[config.mk]
export PLATFORM = ihp-sg13g2
export DESIGN_NAME = pdu_gen_mc
export DESIGN_NICKNAME = d
export VERILOG_FILES = /design/src/rtl/pdu_pkg.sv /design/src/rtl/shared_struct_pkg.sv /design/src/rtl/pdu_byte_swap.sv /design/src/rtl/pdu_gen_mc.sv
export SDC_FILE = /design/constraint.sdc
export NUM_CORES = 2
export LEC_CHECK = 0
export BUFFER_PORTS_ARGS = -buffer_cell sg13g2_buf_2
export CORE_AREA = 35 35 541 544
export DETAILED_ROUTE_END_ITERATION = 8
export DIE_AREA = 0 0 576 579
export MAX_ROUTING_LAYER = Metal4
export PLACE_DENSITY = 0.86
export SYNTH_ARGS = -nofsm -noshare
export SYNTH_HDL_FRONTEND = slang
export SYNTH_HIERARCHICAL = 1
export SYNTH_SLANG_ARGS = --single-unit
[constraint.sdc]
create_clock -name clk -period 35.7 [get_ports clk]
set_input_delay 5.355 -clock clk [delete_from_list [all_inputs] [get_ports clk]]
set_output_delay 5.355 -clock clk [all_outputs]
set_load 0.02 [all_outputs]
[src/rtl/pdu_pkg.sv]
// ============================================================================
// Module      : pdu_pkg
// Description : Types and widths for the PDU generator: descriptor layout,
//               queue index widths and the framing state machine encoding.
// Revision    : 1.0 - initial release
// ============================================================================
`default_nettype none

package pdu_pkg;

  localparam int APP_IDX_WIDTH    = 8;
  localparam int FLOW_IDX_WIDTH   = 12;
  localparam int SIZE_FLITS_WIDTH = 8;
  localparam int SIZE_BYTES_WIDTH = 16;

  typedef struct packed {
    logic [APP_IDX_WIDTH-1:0]    dsc_queue_id;
    logic [FLOW_IDX_WIDTH-1:0]   pkt_queue_id;
    logic [SIZE_FLITS_WIDTH-1:0] size_flits;
    logic [SIZE_BYTES_WIDTH-1:0] size_bytes;
    logic                        trunc;
  } pdu_desc_t;

  typedef enum logic [1:0] {
    ST_IDLE    = 2'd0,
    ST_IN_PKT  = 2'd1,
    ST_DISCARD = 2'd2
  } pdu_state_e;

endpackage

`default_nettype wire

[src/rtl/shared_struct_pkg.sv]
// ============================================================================
// Module      : shared_struct_pkg
// Description : Structures shared across the host RX path. metadata_t is the
//               per-packet record produced by the flow-director stage.
// Revision    : 1.0 - initial release
// ============================================================================
`default_nettype none

package shared_struct_pkg;

  typedef struct packed {
    logic [15:0] dsc_queue_id;  // descriptor (application) queue index
    logic [15:0] pkt_queue_id;  // packet (flow) queue index
  } metadata_t;

endpackage

`default_nettype wire

[src/rtl/pdu_byte_swap.sv]
// ============================================================================
// Module      : pdu_byte_swap
// Description : Combinational flit byte-order reversal. With SWAP_BYTES=1,
//               output byte i is input byte (DATA_WIDTH/8-1-i); with
//               SWAP_BYTES=0 the flit passes straight through.
// Ports       : flit         - input flit
//               flit_swapped - (possibly) byte-reversed flit
// Revision    : 1.0 - initial release
// ============================================================================
`default_nettype none

module pdu_byte_swap #(
  parameter int DATA_WIDTH = 512,
  parameter int SWAP_BYTES = 1
) (
  input  logic [DATA_WIDTH-1:0] flit,
  output logic [DATA_WIDTH-1:0] flit_swapped
);

  localparam int c_NBYTES = DATA_WIDTH / 8;

  generate
    if (SWAP_BYTES != 0) begin : g_swap
      for (genvar i = 0; i < c_NBYTES; i++) begin : g_byte
        assign flit_swapped[i*8 +: 8] = flit[(c_NBYTES-1-i)*8 +: 8];
      end
    end else begin : g_pass
      assign flit_swapped = flit;
    end
  endgenerate

endmodule

`default_nettype wire

[src/rtl/pdu_gen_mc.sv]
// ============================================================================
// Module      : pdu_gen_mc
// Description : Packet-to-PDU writer. Accepts a framed flit stream plus
//               per-packet metadata, writes flits to the packet buffer through
//               a 3-stage pipeline and emits one descriptor per packet
//               (flit/byte size, truncation flag). Truncates oversize packets,
//               recovers from framing errors and keeps statistics.
// Ports       : in_*            - flit stream and metadata (valid/ready)
//               pkt_buf_*       - packet-buffer write port and occupancy
//               desc_buf_*      - descriptor-buffer write port and occupancy
//               stat_*          - packet / truncation / framing-error counters
// Revision    : 1.0 - initial release
// ============================================================================
`default_nettype none

module pdu_gen_mc
  import shared_struct_pkg::*;
  import pdu_pkg::*;
#(
  parameter int DATA_WIDTH    = 512,
  parameter int EMPTY_WIDTH   = $clog2(DATA_WIDTH/8),
  parameter int PDU_AWIDTH    = 10,
  parameter int PDU_DEPTH     = 1024,
  parameter int MAX_PKT_FLITS = 24,
  parameter int SWAP_BYTES    = 1,
  parameter int PIPE_SLACK    = 4
) (
  input  logic                   clk,
  input  logic                   rst,
  input  logic                   in_sop,
  input  logic                   in_eop,
  input  logic                   in_valid,
  input  logic [DATA_WIDTH-1:0]  in_data,
  input  logic [EMPTY_WIDTH-1:0] in_empty,
  output logic                   in_ready,
  input  logic                   in_meta_valid,
  input  metadata_t              in_meta_data,
  output logic                   in_meta_ready,
  output logic                   pkt_buf_wr_en,
  output logic [DATA_WIDTH-1:0]  pkt_buf_wr_data,
  output logic                   pkt_buf_wr_sop,
  output logic                   pkt_buf_wr_eop,
  input  logic [PDU_AWIDTH-1:0]  pkt_buf_occup,
  output logic                   desc_buf_wr_en,
  output pdu_desc_t              desc_buf_wr_data,
  input  logic [PDU_AWIDTH-1:0]  desc_buf_occup,
  output logic [31:0]            stat_pkt_cnt,
  output logic [31:0]            stat_trunc_cnt,
  output logic [31:0]            stat_err_cnt
);

  localparam int c_CNT_W          = $clog2(MAX_PKT_FLITS + 1);
  localparam int c_BYTES_PER_FLIT = DATA_WIDTH / 8;
  localparam int c_PKT_AF_LVL     = PDU_DEPTH - PIPE_SLACK - MAX_PKT_FLITS;
  localparam int c_DSC_AF_LVL     = PDU_DEPTH - PIPE_SLACK - 1;

  pdu_state_e              r_state;
  logic [c_CNT_W-1:0]      r_flit_cnt;
  logic [31:0]             r_stat_pkt, r_stat_trunc, r_stat_err;

  // Stage 1: accepted flit + descriptor built at the closing transfer.
  logic                    r_s1_valid, r_s1_sop, r_s1_eop, r_s1_dvalid;
  logic [DATA_WIDTH-1:0]   r_s1_data;
  pdu_desc_t               r_s1_desc;
  // Stage 2: byte-swapped flit.
  logic                    r_s2_valid, r_s2_sop, r_s2_eop, r_s2_dvalid;
  logic [DATA_WIDTH-1:0]   r_s2_data;
  pdu_desc_t               r_s2_desc;
  // Stage 3: output registers.
  logic                    r_s3_valid, r_s3_sop, r_s3_eop, r_s3_dvalid;
  logic [DATA_WIDTH-1:0]   r_s3_data;
  pdu_desc_t               r_s3_desc;

  logic                    w_almost_full, w_transfer, w_write, w_at_max;
  logic                    w_close, w_trunc, w_err;
  logic [c_CNT_W-1:0]      w_cnt_next;
  logic [DATA_WIDTH-1:0]   w_swapped;
  pdu_desc_t               w_desc;
  logic                    w_meta_unused;

  assign w_almost_full = (32'(pkt_buf_occup)  >= 32'(c_PKT_AF_LVL)) ||
                         (32'(desc_buf_occup) >= 32'(c_DSC_AF_LVL));

  // Discarded flits need no metadata, so only ST_DISCARD bypasses in_meta_valid.
  assign in_ready   = !rst && !w_almost_full &&
                      ((r_state == ST_DISCARD) || in_meta_valid);
  assign w_transfer = in_valid && in_ready;

  // A flit is written when it starts a packet from IDLE or continues one;
  // a mid-packet sop is treated as a continuation.
  assign w_write    = w_transfer &&
                      (((r_state == ST_IDLE) && in_sop) || (r_state == ST_IN_PKT));
  assign w_cnt_next = (r_state == ST_IDLE) ? c_CNT_W'(1) : r_flit_cnt + c_CNT_W'(1);
  assign w_at_max   = (w_cnt_next == c_CNT_W'(MAX_PKT_FLITS));
  assign w_close    = w_write && (in_eop || w_at_max);
  assign w_trunc    = w_write && !in_eop && w_at_max;
  assign w_err      = w_transfer &&
                      (((r_state == ST_IDLE) && !in_sop) ||
                       ((r_state == ST_IN_PKT) && in_sop));

  // One metadata pop per packet, tied to the closing transfer.
  assign in_meta_ready = w_close;

  always_comb begin
    w_desc              = '0;
    w_desc.dsc_queue_id = in_meta_data.dsc_queue_id[APP_IDX_WIDTH-1:0];
    w_desc.pkt_queue_id = in_meta_data.pkt_queue_id[FLOW_IDX_WIDTH-1:0];
    w_desc.size_flits   = SIZE_FLITS_WIDTH'(w_cnt_next);
    // Byte count formed at 32 bits, then reduced to the descriptor field.
    w_desc.size_bytes   = SIZE_BYTES_WIDTH'(32'(w_cnt_next) * 32'(c_BYTES_PER_FLIT)
                          - (w_trunc ? 32'd0 : 32'(in_empty)));
    w_desc.trunc        = w_trunc;
  end

  // Queue index bits above the descriptor field widths are intentionally dropped.
  assign w_meta_unused = ^{in_meta_data.dsc_queue_id[15:APP_IDX_WIDTH],
                           in_meta_data.pkt_queue_id[15:FLOW_IDX_WIDTH]};

  // Framing FSM, counters and stage 1.
  always_ff @(posedge clk or posedge rst) begin
    if (rst) begin
      r_state      <= ST_IDLE;
      r_flit_cnt   <= '0;
      r_stat_pkt   <= '0;
      r_stat_trunc <= '0;
      r_stat_err   <= '0;
      r_s1_valid   <= 1'b0;
      r_s1_sop     <= 1'b0;
      r_s1_eop     <= 1'b0;
      r_s1_data    <= '0;
      r_s1_dvalid  <= 1'b0;
      r_s1_desc    <= '0;
    end else begin
      r_s1_valid  <= w_write;
      r_s1_dvalid <= w_close;
      if (w_write) begin
        r_s1_data  <= in_data;
        r_s1_sop   <= (r_state == ST_IDLE);
        r_s1_eop   <= in_eop || w_at_max;
        r_flit_cnt <= w_cnt_next;
        if (w_trunc)      r_state <= ST_DISCARD;
        else if (w_close) r_state <= ST_IDLE;
        else              r_state <= ST_IN_PKT;
      end else if (w_transfer && (r_state == ST_DISCARD) && in_eop) begin
        r_state <= ST_IDLE;
      end
      if (w_close) begin
        r_s1_desc  <= w_desc;
        r_stat_pkt <= r_stat_pkt + 32'd1;
      end
      if (w_trunc) r_stat_trunc <= r_stat_trunc + 32'd1;
      if (w_err)   r_stat_err   <= r_stat_err + 32'd1;
    end
  end

  pdu_byte_swap #(
    .DATA_WIDTH (DATA_WIDTH),
    .SWAP_BYTES (SWAP_BYTES)
  ) u_byte_swap (
    .flit         (r_s1_data),
    .flit_swapped (w_swapped)
  );

  // Stages 2 and 3.
  always_ff @(posedge clk or posedge rst) begin
    if (rst) begin
      r_s2_valid  <= 1'b0;
      r_s2_sop    <= 1'b0;
      r_s2_eop    <= 1'b0;
      r_s2_data   <= '0;
      r_s2_dvalid <= 1'b0;
      r_s2_desc   <= '0;
      r_s3_valid  <= 1'b0;
      r_s3_sop    <= 1'b0;
      r_s3_eop    <= 1'b0;
      r_s3_data   <= '0;
      r_s3_dvalid <= 1'b0;
      r_s3_desc   <= '0;
    end else begin
      r_s2_valid  <= r_s1_valid;
      r_s2_dvalid <= r_s1_dvalid;
      r_s3_valid  <= r_s2_valid;
      r_s3_dvalid <= r_s2_dvalid;
      if (r_s1_valid) begin
        r_s2_data <= w_swapped;
        r_s2_sop  <= r_s1_sop;
        r_s2_eop  <= r_s1_eop;
      end
      if (r_s1_dvalid) r_s2_desc <= r_s1_desc;
      if (r_s2_valid) begin
        r_s3_data <= r_s2_data;
        r_s3_sop  <= r_s2_sop;
        r_s3_eop  <= r_s2_eop;
      end
      if (r_s2_dvalid) r_s3_desc <= r_s2_desc;
    end
  end

  assign pkt_buf_wr_en    = r_s3_valid;
  assign pkt_buf_wr_data  = r_s3_data;
  assign pkt_buf_wr_sop   = r_s3_sop;
  assign pkt_buf_wr_eop   = r_s3_eop;
  assign desc_buf_wr_en   = r_s3_dvalid;
  assign desc_buf_wr_data = r_s3_desc;
  assign stat_pkt_cnt     = r_stat_pkt;
  assign stat_trunc_cnt   = r_stat_trunc;
  assign stat_err_cnt     = r_stat_err;

endmodule

`default_nettype wire

[ihp-sg13g2_excerpts/config.mk]
# Some lines of ihp-sg13g2/config.mk
# The design's config.mk overrides what is set with ?=.
export DONT_USE_CELLS += \
sg13g2_lgcp_1 \
sg13g2_sighold \
sg13g2_slgcp_1 \
sg13g2_dfrbp_2
export MIN_ROUTING_LAYER    ?= Metal2
export MAX_ROUTING_LAYER    ?= Metal5
[ihp-sg13g2_excerpts/tech.lef]
# Some lines of ihp-sg13g2/lef/sg13g2_tech.lef
LAYER Metal1
  TYPE ROUTING ;
  DIRECTION HORIZONTAL ;
  PITCH 0.42 ;
  WIDTH 0.16 ;
END Metal1
LAYER Metal2
  TYPE ROUTING ;
  DIRECTION VERTICAL ;
  PITCH 0.48 ;
  WIDTH 0.20 ;
END Metal2
LAYER Metal3
  TYPE ROUTING ;
  DIRECTION HORIZONTAL ;
  PITCH 0.42 ;
  WIDTH 0.20 ;
END Metal3
LAYER Metal4
  TYPE ROUTING ;
  DIRECTION VERTICAL ;
  PITCH 0.48 ;
  WIDTH 0.20 ;
END Metal4
LAYER Metal5
  TYPE ROUTING ;
  DIRECTION HORIZONTAL ;
  PITCH 0.42 ;
  WIDTH 0.20 ;
END Metal5
# Some lines of ihp-sg13g2/lef/sg13g2_stdcell.lef
SITE CoreSite
  CLASS CORE ;
  SIZE 0.48 BY 3.78 ;
END CoreSite
[ihp-sg13g2_excerpts/setRC.tcl]
# Some lines of ihp-sg13g2/setRC.tcl
# kohm/um and pF/um, for estimates until the routed wires are extracted.
set_layer_rc -layer Metal2 -resistance 2.53519E-03 -capacitance 1.69121E-04
set_layer_rc -layer Metal3 -resistance 1.54329E-03 -capacitance 1.82832E-04
set_layer_rc -layer Metal4 -resistance 6.31424E-04 -capacitance 1.66454E-04
set_layer_rc -layer Metal5 -resistance 6.84051E-04 -capacitance 8.57431E-05
set_wire_rc -signal -resistance 2.07259E-03 -capacitance 1.73072E-04
set_wire_rc -clock -resistance 2.48603E-03 -capacitance 1.44812E-04
[ihp-sg13g2_excerpts/cells.lib]
/* An excerpt, not the whole library; the values are those that the flow read. It holds, for a
   selection of cell families, the type with the most instances after synthesis. It also covers part
   of the worst setup path after layout. Delay tables are given for some arcs of that path, cut to
   the rows and columns near its slews and loads. Where several tables fit an arc's edges, the
   slowest sets its delay; tables that set no delay on this path are left out. Further tables are
   examples, with their first few index points only. Other cells, attributes and tables are omitted.
   */
/* ihp-sg13g2/lib/sg13g2_stdcell_typ_1p20V_25C.lib */
library (sg13g2_stdcell_typ_1p20V_25C) {
  delay_model : table_lookup;
  capacitive_load_unit (1,pf);
  leakage_power_unit : "1pW";
  time_unit : "1ns";
  voltage_unit : "1V";
  nom_temperature : 25;
  nom_voltage : 1.2;
  operating_conditions (sg13g2_stdcell_typ_1p20V_25C) {
    process : 1;
    temperature : 25;
    voltage : 1.2;
  }
  power_lut_template (POWER_7x7ds1) {
    variable_1 : input_transition_time;
    variable_2 : total_output_net_capacitance;
  }
  lu_table_template (TIMING_DELAY_7x7ds1) {
    variable_1 : input_net_transition;
    variable_2 : total_output_net_capacitance;
  }
  power_lut_template (passive_POWER_7x1ds1) {
    variable_1 : input_transition_time;
  }
  cell (sg13g2_a21oi_1) {
    area : 9.072;
    pin (Y) {
      direction : "output";
      function : "!((A1*A2)+B1)";
      max_capacitance : 0.3;
      timing () {
        related_pin : "A2";
        timing_sense : negative_unate;
        timing_type : combinational;
        cell_rise (TIMING_DELAY_7x7ds1) {
          index_1 ("0.0186, 0.0966");
          index_2 ("0.001, 0.0234");
          values ( \
            "0.0549455, 0.186451", \
            "0.0831245, 0.219637" \
          );
        }
      }
    }
    pin (A1) {
      direction : "input";
      capacitance : 0.00301392;
    }
    pin (A2) {
      direction : "input";
      capacitance : 0.00304949;
    }
    pin (B1) {
      direction : "input";
      capacitance : 0.00287829;
    }
  }
  cell (sg13g2_a221oi_1) {
    area : 14.5152;
    pin (Y) {
      direction : "output";
      function : "!((A1*A2)+(B1*B2)+C1)";
      max_capacitance : 0.3;
      timing () {
        related_pin : "B1";
        timing_sense : negative_unate;
        timing_type : combinational;
        when : "(A1 * !A2 * B2 * !C1)";
        cell_rise (TIMING_DELAY_7x7ds1) {
          index_1 ("0.0186, 0.0966");
          index_2 ("0.001, 0.0234, 0.039");
          values ( \
            "0.0954356, 0.296232, 0.433787", \
            "0.122105, 0.32595, 0.464102" \
          );
        }
      }
    }
    pin (A1) {
      direction : "input";
      capacitance : 0.00296655;
    }
    pin (A2) {
      direction : "input";
      capacitance : 0.00300247;
    }
    pin (B1) {
      direction : "input";
      capacitance : 0.00292453;
    }
    pin (B2) {
      direction : "input";
      capacitance : 0.00302059;
    }
    pin (C1) {
      direction : "input";
      capacitance : 0.0028559;
    }
  }
  cell (sg13g2_buf_1) {
    area : 7.2576;
    cell_leakage_power : 110.317;
    pin (X) {
      direction : "output";
      function : "A";
      max_capacitance : 0.3;
    }
    pin (A) {
      direction : "input";
      capacitance : 0.00226339;
    }
  }
  cell (sg13g2_buf_2) {
    area : 9.072;
    pin (X) {
      direction : "output";
      function : "A";
      max_capacitance : 0.6;
      timing () {
        related_pin : "A";
        timing_sense : positive_unate;
        timing_type : combinational;
        cell_rise (TIMING_DELAY_7x7ds1) {
          index_1 ("0.0186, 0.0966");
          index_2 ("0.001, 0.0468, 0.078");
          values ( \
            "0.0560683, 0.126202, 0.169967", \
            "0.0935084, 0.164723, 0.20844" \
          );
        }
        cell_fall (TIMING_DELAY_7x7ds1) {
          index_1 ("0.0186, 0.0966");
          index_2 ("0.001, 0.0468");
          values ( \
            "0.0610477, 0.122568", \
            "0.0973287, 0.160149" \
          );
        }
      }
    }
    pin (A) {
      direction : "input";
      capacitance : 0.00261926;
    }
  }
  cell (sg13g2_dfrbpq_1) {
    area : 48.9888;
    cell_leakage_power : 510.516;
    pin (Q) {
      direction : "output";
      function : "IQ";
      max_capacitance : 0.3;
    }
    pin (CLK) {
      direction : "input";
      capacitance : 0.00276968;
      internal_power () {
        rise_power (passive_POWER_7x1ds1) {
          index_1 ("0.0186, 0.0966, 0.174");
          values ( \
            "0.0110468, 0.0106605, 0.0106869" \
          );
        }
      }
    }
    pin (D) {
      direction : "input";
      capacitance : 0.00141962;
    }
    pin (RESET_B) {
      direction : "input";
      capacitance : 0.00508666;
    }
    ff (IQ,IQN) {
      clear : "RESET_B'";
      clocked_on : "CLK";
      next_state : "D";
    }
  }
  cell (sg13g2_inv_1) {
    area : 5.4432;
    pin (Y) {
      direction : "output";
      function : "!(A)";
      max_capacitance : 0.3;
      timing () {
        related_pin : "A";
        timing_sense : negative_unate;
        timing_type : combinational;
        cell_fall (TIMING_DELAY_7x7ds1) {
          index_1 ("0.0966, 0.174, 0.3294");
          index_2 ("0.001, 0.0234");
          values ( \
            "0.0396842, 0.11785", \
            "0.0504068, 0.151895", \
            "0.0639681, 0.20284" \
          );
        }
      }
    }
    pin (A) {
      direction : "input";
      capacitance : 0.00286745;
    }
  }
  cell (sg13g2_inv_4) {
    area : 10.8864;
    pin (Y) {
      direction : "output";
      function : "!(A)";
      max_capacitance : 1.2;
      timing () {
        related_pin : "A";
        timing_sense : negative_unate;
        timing_type : combinational;
        cell_rise (TIMING_DELAY_7x7ds1) {
          index_1 ("0.0966, 0.174, 0.3294");
          index_2 ("0.001, 0.0936");
          values ( \
            "0.031066, 0.126824", \
            "0.0379709, 0.16034", \
            "0.0459545, 0.212193" \
          );
        }
      }
    }
    pin (A) {
      direction : "input";
      capacitance : 0.0112211;
    }
  }
  cell (sg13g2_mux2_1) {
    area : 18.144;
    cell_leakage_power : 246.339;
    pin (X) {
      direction : "output";
      function : "(!S*A0)+(S*A1)";
      max_capacitance : 0.3;
      internal_power () {
        related_pin : "S";
        rise_power (POWER_7x7ds1) {
          index_1 ("0.0186, 0.0966, 0.174");
          index_2 ("0.001, 0.0234, 0.039");
          values ( \
            "0.00907677, 0.00945737, 0.00948487", \
            "0.00898543, 0.00934673, 0.00940513", \
            "0.00895423, 0.00924473, 0.00930633" \
          );
        }
      }
    }
    pin (A0) {
      direction : "input";
      capacitance : 0.00278055;
    }
    pin (A1) {
      direction : "input";
      capacitance : 0.00288461;
    }
    pin (S) {
      direction : "input";
      capacitance : 0.00505031;
    }
  }
  cell (sg13g2_nand2_1) {
    area : 7.2576;
    pin (Y) {
      direction : "output";
      function : "!(A*B)";
      max_capacitance : 0.3;
      timing () {
        related_pin : "B";
        timing_sense : negative_unate;
        timing_type : combinational;
        cell_fall (TIMING_DELAY_7x7ds1) {
          index_1 ("0.0966, 0.174, 0.3294, 0.6408");
          index_2 ("0.039, 0.0648");
          values ( \
            "0.229528, 0.335047", \
            "0.264002, 0.370969", \
            "0.323694, 0.43819", \
            "0.421046, 0.55329" \
          );
        }
      }
    }
    pin (A) {
      direction : "input";
      capacitance : 0.00288593;
    }
    pin (B) {
      direction : "input";
      capacitance : 0.00297812;
    }
  }
  cell (sg13g2_xnor2_1) {
    area : 14.5152;
    cell_leakage_power : 194.767;
    pin (Y) {
      direction : "output";
      function : "!(A^B)";
      max_capacitance : 0.3;
    }
    pin (A) {
      direction : "input";
      capacitance : 0.00562179;
    }
    pin (B) {
      direction : "input";
      capacitance : 0.00508831;
    }
  }
}
**Cells and area after synthesis, for the excerpt's cell types**

Instances and area:

| cell | count | area of all instances (sq um) |
|---|---|---|
| dfrbpq_1 | 1765 | 86465.2 |
| mux2_1 | 1639 | 29738.0 |
| buf_1 | 693 | 5029.5 |
| xnor2_1 | 78 | 1132.2 |
| nand2_1 | 45 | 326.6 |
| buf_2 | 21 | 190.5 |
| inv_1 | 21 | 114.3 |
| a21oi_1 | 6 | 54.4 |
| a221oi_1 | 1 | 14.5 |
| inv_4 | 1 | 10.9 |
| other types (24) | 324 | 4055.0 |
| all cells | 4594 | 127131.2 |

**Cell delays on the worst setup path of the routed design**

Loads are pin plus wire capacitance. Wire resistance can move a delay away from a plain table lookup.

- Path type: input port to output port
- Arrival at the input port: 5.3550 ns

Arc by arc:

| cell | timing arc | transitions | input wire delay (ns) | slew at the input (ns) | output load (pF) | arc delay (ns) |
|---|---|---|---|---|---|---|
| buf_2 | A to X | fall to fall | 0.0001 | 0.0002 | 0.0044 | 0.0571 |
| a21oi_1 | A2 to Y | fall to rise | 0.0000 | 0.0198 | 0.0130 | 0.1255 |
| inv_1 | A to Y | rise to fall | 0.0002 | 0.1288 | 0.0037 | 0.0546 |
| a221oi_1 | B1 to Y | fall to rise | 0.0000 | 0.0367 | 0.0126 | 0.2062 |
| nand2_1 | B to Y | rise to fall | 0.0001 | 0.2251 | 0.0411 | 0.2921 |
| inv_4 | A to Y | fall to rise | 0.0006 | 0.2515 | 0.0277 | 0.0834 |
| buf_2 | A to X | rise to rise | 0.0005 | 0.0698 | 0.0302 | 0.1252 |

- Arrival time: 6.3016 ns
- Data required time: 30.3450 ns
- Setup slack: 24.0434 ns

==> impl_metrics.ini <==
[clocking]
cts_setup_buffers = 0
cts_root_buffer = buf_16
cts_tree = built
clk_path_buf_depth = 4
cts_sinks = 1765
h-tree-depth = 5
cts_buffers = 270
post_cts.resized_instances = 0
clk_pin_slew_ns = 0.02
postCtsHoldBufs = 0
clk_latency_ns = 0.45

[route]
wl_metal4_um = 9062
drt-initial-drc-count = 2575
wl_metal3_um = 127700
routedWlPerCell_um = 49.37
metal2_length_um = 152800
drtPass1Iterations = 4
vias = 40220
vias_per_cell = 6.857
drc = 0
wirelength_um = 289600
ant_nets = 0

[yosys]
ys_types = 34
synthCells = 4594
syn_area_um2 = 127100
synth_flop_cell = dfrbpq_1
yosysSeqAreaShare = 0.6801
synth.avg_cell_area_um2 = 27.67
ys_seq_elements = 1765
ys.warnings.count = 4

[timing]
worst_pin_slew_ns = 0.4423
drv_fanout = 1
final_max_slew_viol_count = 0
final_hold_viol_count = 0
max-slew-margin-rel = 0.8236
layout_min_cycle_time_ns = 11.66
skew_ns = 0.01633
finalSetupViolCount = 0
finalCritPeriodShare = 0.3265
finalSetupTns_ns = 0
fmax_mhz = 85.79
rsz0062_at_grt = false

[power]
p_per_area_nw_per_um2 = 46.35
peakVddDrop_v = 0.0006807
intPower_mw = 5.403
clkPwrFrac = 0.247
p_leak_nw = 8077
p_comb_frac = 0.160
p_seq_frac = 0.594
swShare = 0.2115
p_switching_mw = 1.451

[setup_path]
path_cells = buf_2 -> a21oi_1 -> inv_1 -> a221oi_1 -> nand2_1 -> inv_4 -> buf_2
crit_path_frequent_cell = buf_2
end_kind = output pin
crit_type = primary input to output pin
cp-start-kind = primary input
required_ns = 30.34
worst_ep_arrival_time_ns = 6.30
cp_slowest_cell = nand2_1
crit_fanout = 7
crit_path_max_incr_delay_ns = 0.29

[global_route]
overflow = 0
grt_pass1_vias = 42940
use_metal4 = 0.006426
track_usage = 0.1482
busiest_layer = Metal2
use_metal3 = 0.1720
grt_pass1_wl_um = 403700
antenna_found_initial = 2
grt_use_metal2 = 0.2606
grt_max_degree = 17

[floorplanning]
num_rows = 133
pin_count = 1235
die_h_um = 579
tap_cells = 0
dieArea_um2 = 333500
die_x_um = 576
core-area_um2 = 254300
initial_utilization = 0.4998

[layout]
areaGrowthSynthToFinish_pct = 16.47
fillers = 11020
fin_util = 0.5822
drive_gt1_frac = 0.2555
fin_nets = 6435

[place]
dp_hpwl_um = 227100
gp_congestion = 0.8060
portBuffers = 1217

[flow_run]
cap_violations = 0

[worst_hold_path]
min_path_type = flip-flop to flip-flop

[status]
status = finished, violations left
violations = fanout limit
## layer usage
metal   vias to the layer above  part of all wire
Metal5                        -                 0
Metal4                        0             0.031
Metal3                      887              0.44
Metal2                    19880              0.53
Metal1                    19450                 -
## power groups by stage
stage	Combinational [mW]	Sequential, mW	Clock, mW
2_1_floorplan	0.537	4.48	0
6_report	1.09	4.08	1.69
4_1_cts	1.10	4.08	1.69
3_3_place_gp	1.05	4.05	0
5_1_grt	1.16	4.14	1.76
3_5_place_dp	1.08	4.08	0
## sequential cells by signal (all words and copies together) (netlist names), 2 cells and up
signal,count
stat_err_cnt,32
stat_trunc_cnt,32
r_state,2
desc_buf_wr_data,38
r_flit_cnt,5
stat_pkt_cnt,32
r_s2_desc,38
r_s1_desc,38
pkt_buf_wr_data,512
r_s2_data,512
r_s1_data,512
## path summary, 6_finish.rpt
kind | slack (ns) | from | cells after the start | to
max | 24.04 | desc_buf_occup[0] | 7 | in_meta_ready
min | 0.28 | stat_pkt_cnt[31] | 1 | stat_pkt_cnt[31]
max reg2reg | 31.96 | r_state[0] | 16 | r_s1_data[160]
min reg2reg | 0.28 | stat_pkt_cnt[31] | 1 | stat_pkt_cnt[31]
max in group asynchronous | 27.46 | rst | 14 | r_s2_data[164]
min in group asynchronous | 5.26 | rst | 2 | stat_pkt_cnt[5]
## cell usage in the layout (no fill, tap or decap)
cell type	netlist	layout
a21o_1	13	13
a21oi_1	6	6
a21oi_2	1	1
a221oi_1	1	1
a22oi_1	4	4
and2_1	7	7
and3_1	7	7
and4_1	11	11
antennanp	0	2
buf_1	693	570
buf_16	0	273
buf_2	21	1217
dfrbpq_1	1765	1765
inv_1	21	24
inv_2	1	1
inv_4	1	1
mux2_1	1639	1639
nand2_1	45	45
nand2b_1	6	6
nand3_1	43	43
nand4_1	39	39
nor2_1	19	19
nor2_2	1	1
nor2b_1	6	6
nor3_1	22	22
nor4_1	8	8
nor4_2	4	4
o21ai_1	10	10
or2_1	5	5
or3_1	8	8
or4_1	3	3
tielo	1	3
xnor2_1	78	78
xor2_1	23	23
## logic make-up after synthesis
family,share of synthesized area
mux,0.2339
other cells,0.00005709
buf+inv,0.05346
xor+xnor,0.01153
flops,0.6801
simple gates,0.01790
compound gates,0.003010
## synthesized netlist by cell type (all sizes together) (6+ instances only)
master | number | area [um2]
o21ai | 10 | 90.72
dfrbpq | 1765 | 86470
nand2b | 6 | 54.43
or3 | 8 | 101.6
nor3 | 22 | 199.6
xnor2 | 78 | 1132
nand4 | 39 | 424.6
nand3 | 43 | 390.1
nor4 | 12 | 174.2
mux2 | 1639 | 29740
a21oi | 7 | 68.95
nor2b | 6 | 54.43
and4 | 11 | 159.7
nor2 | 20 | 148.8
a21o | 13 | 165.1
inv | 23 | 132.5
xor2 | 23 | 333.8
and2 | 7 | 63.50
and3 | 7 | 88.91
nand2 | 45 | 326.6
buf | 796 | 6664
## area by class of cell
class                           count  area, um2  share of cell area
Antenna cell                        2      10.89          0.00007352
Clock buffer                      273      12380             0.08363
Clock inverter                      3      16.33           0.0001103
Inverter                           23      132.5           0.0008945
Multi-Input combinational cell   2009      33860              0.2287
Sequential cell                  1765      86470              0.5839
Tie cell                            3      21.77           0.0001470
Timing Repair Buffer             1787      15180              0.1025
## metrics by stage
stage                     setup slack [ns]  instances  total power [mW]  hold WS [ns]  area (um2)
after detailed placement             24.05       5587             5.155        0.2701      135700
final                                24.04       5865             6.862        0.2756      148100
after global placement               24.08       5587             5.097        0.2682      135700
after CTS                            24.05       5863             6.860        0.2767      148100
after floorplan                     0.6288       4596             5.015        0.1911      127100
after global routing                 23.94       5865             7.049        0.2754      148100
## critical path, delay by kind of cell
| kind | cells | cell delay [ns] |
|---|---|---|
| simple gates | 1 | 0.29 |
| compound gates | 2 | 0.34 |
| buf+inv | 4 | 0.32 |
Power figures use the tool's default switching activity.
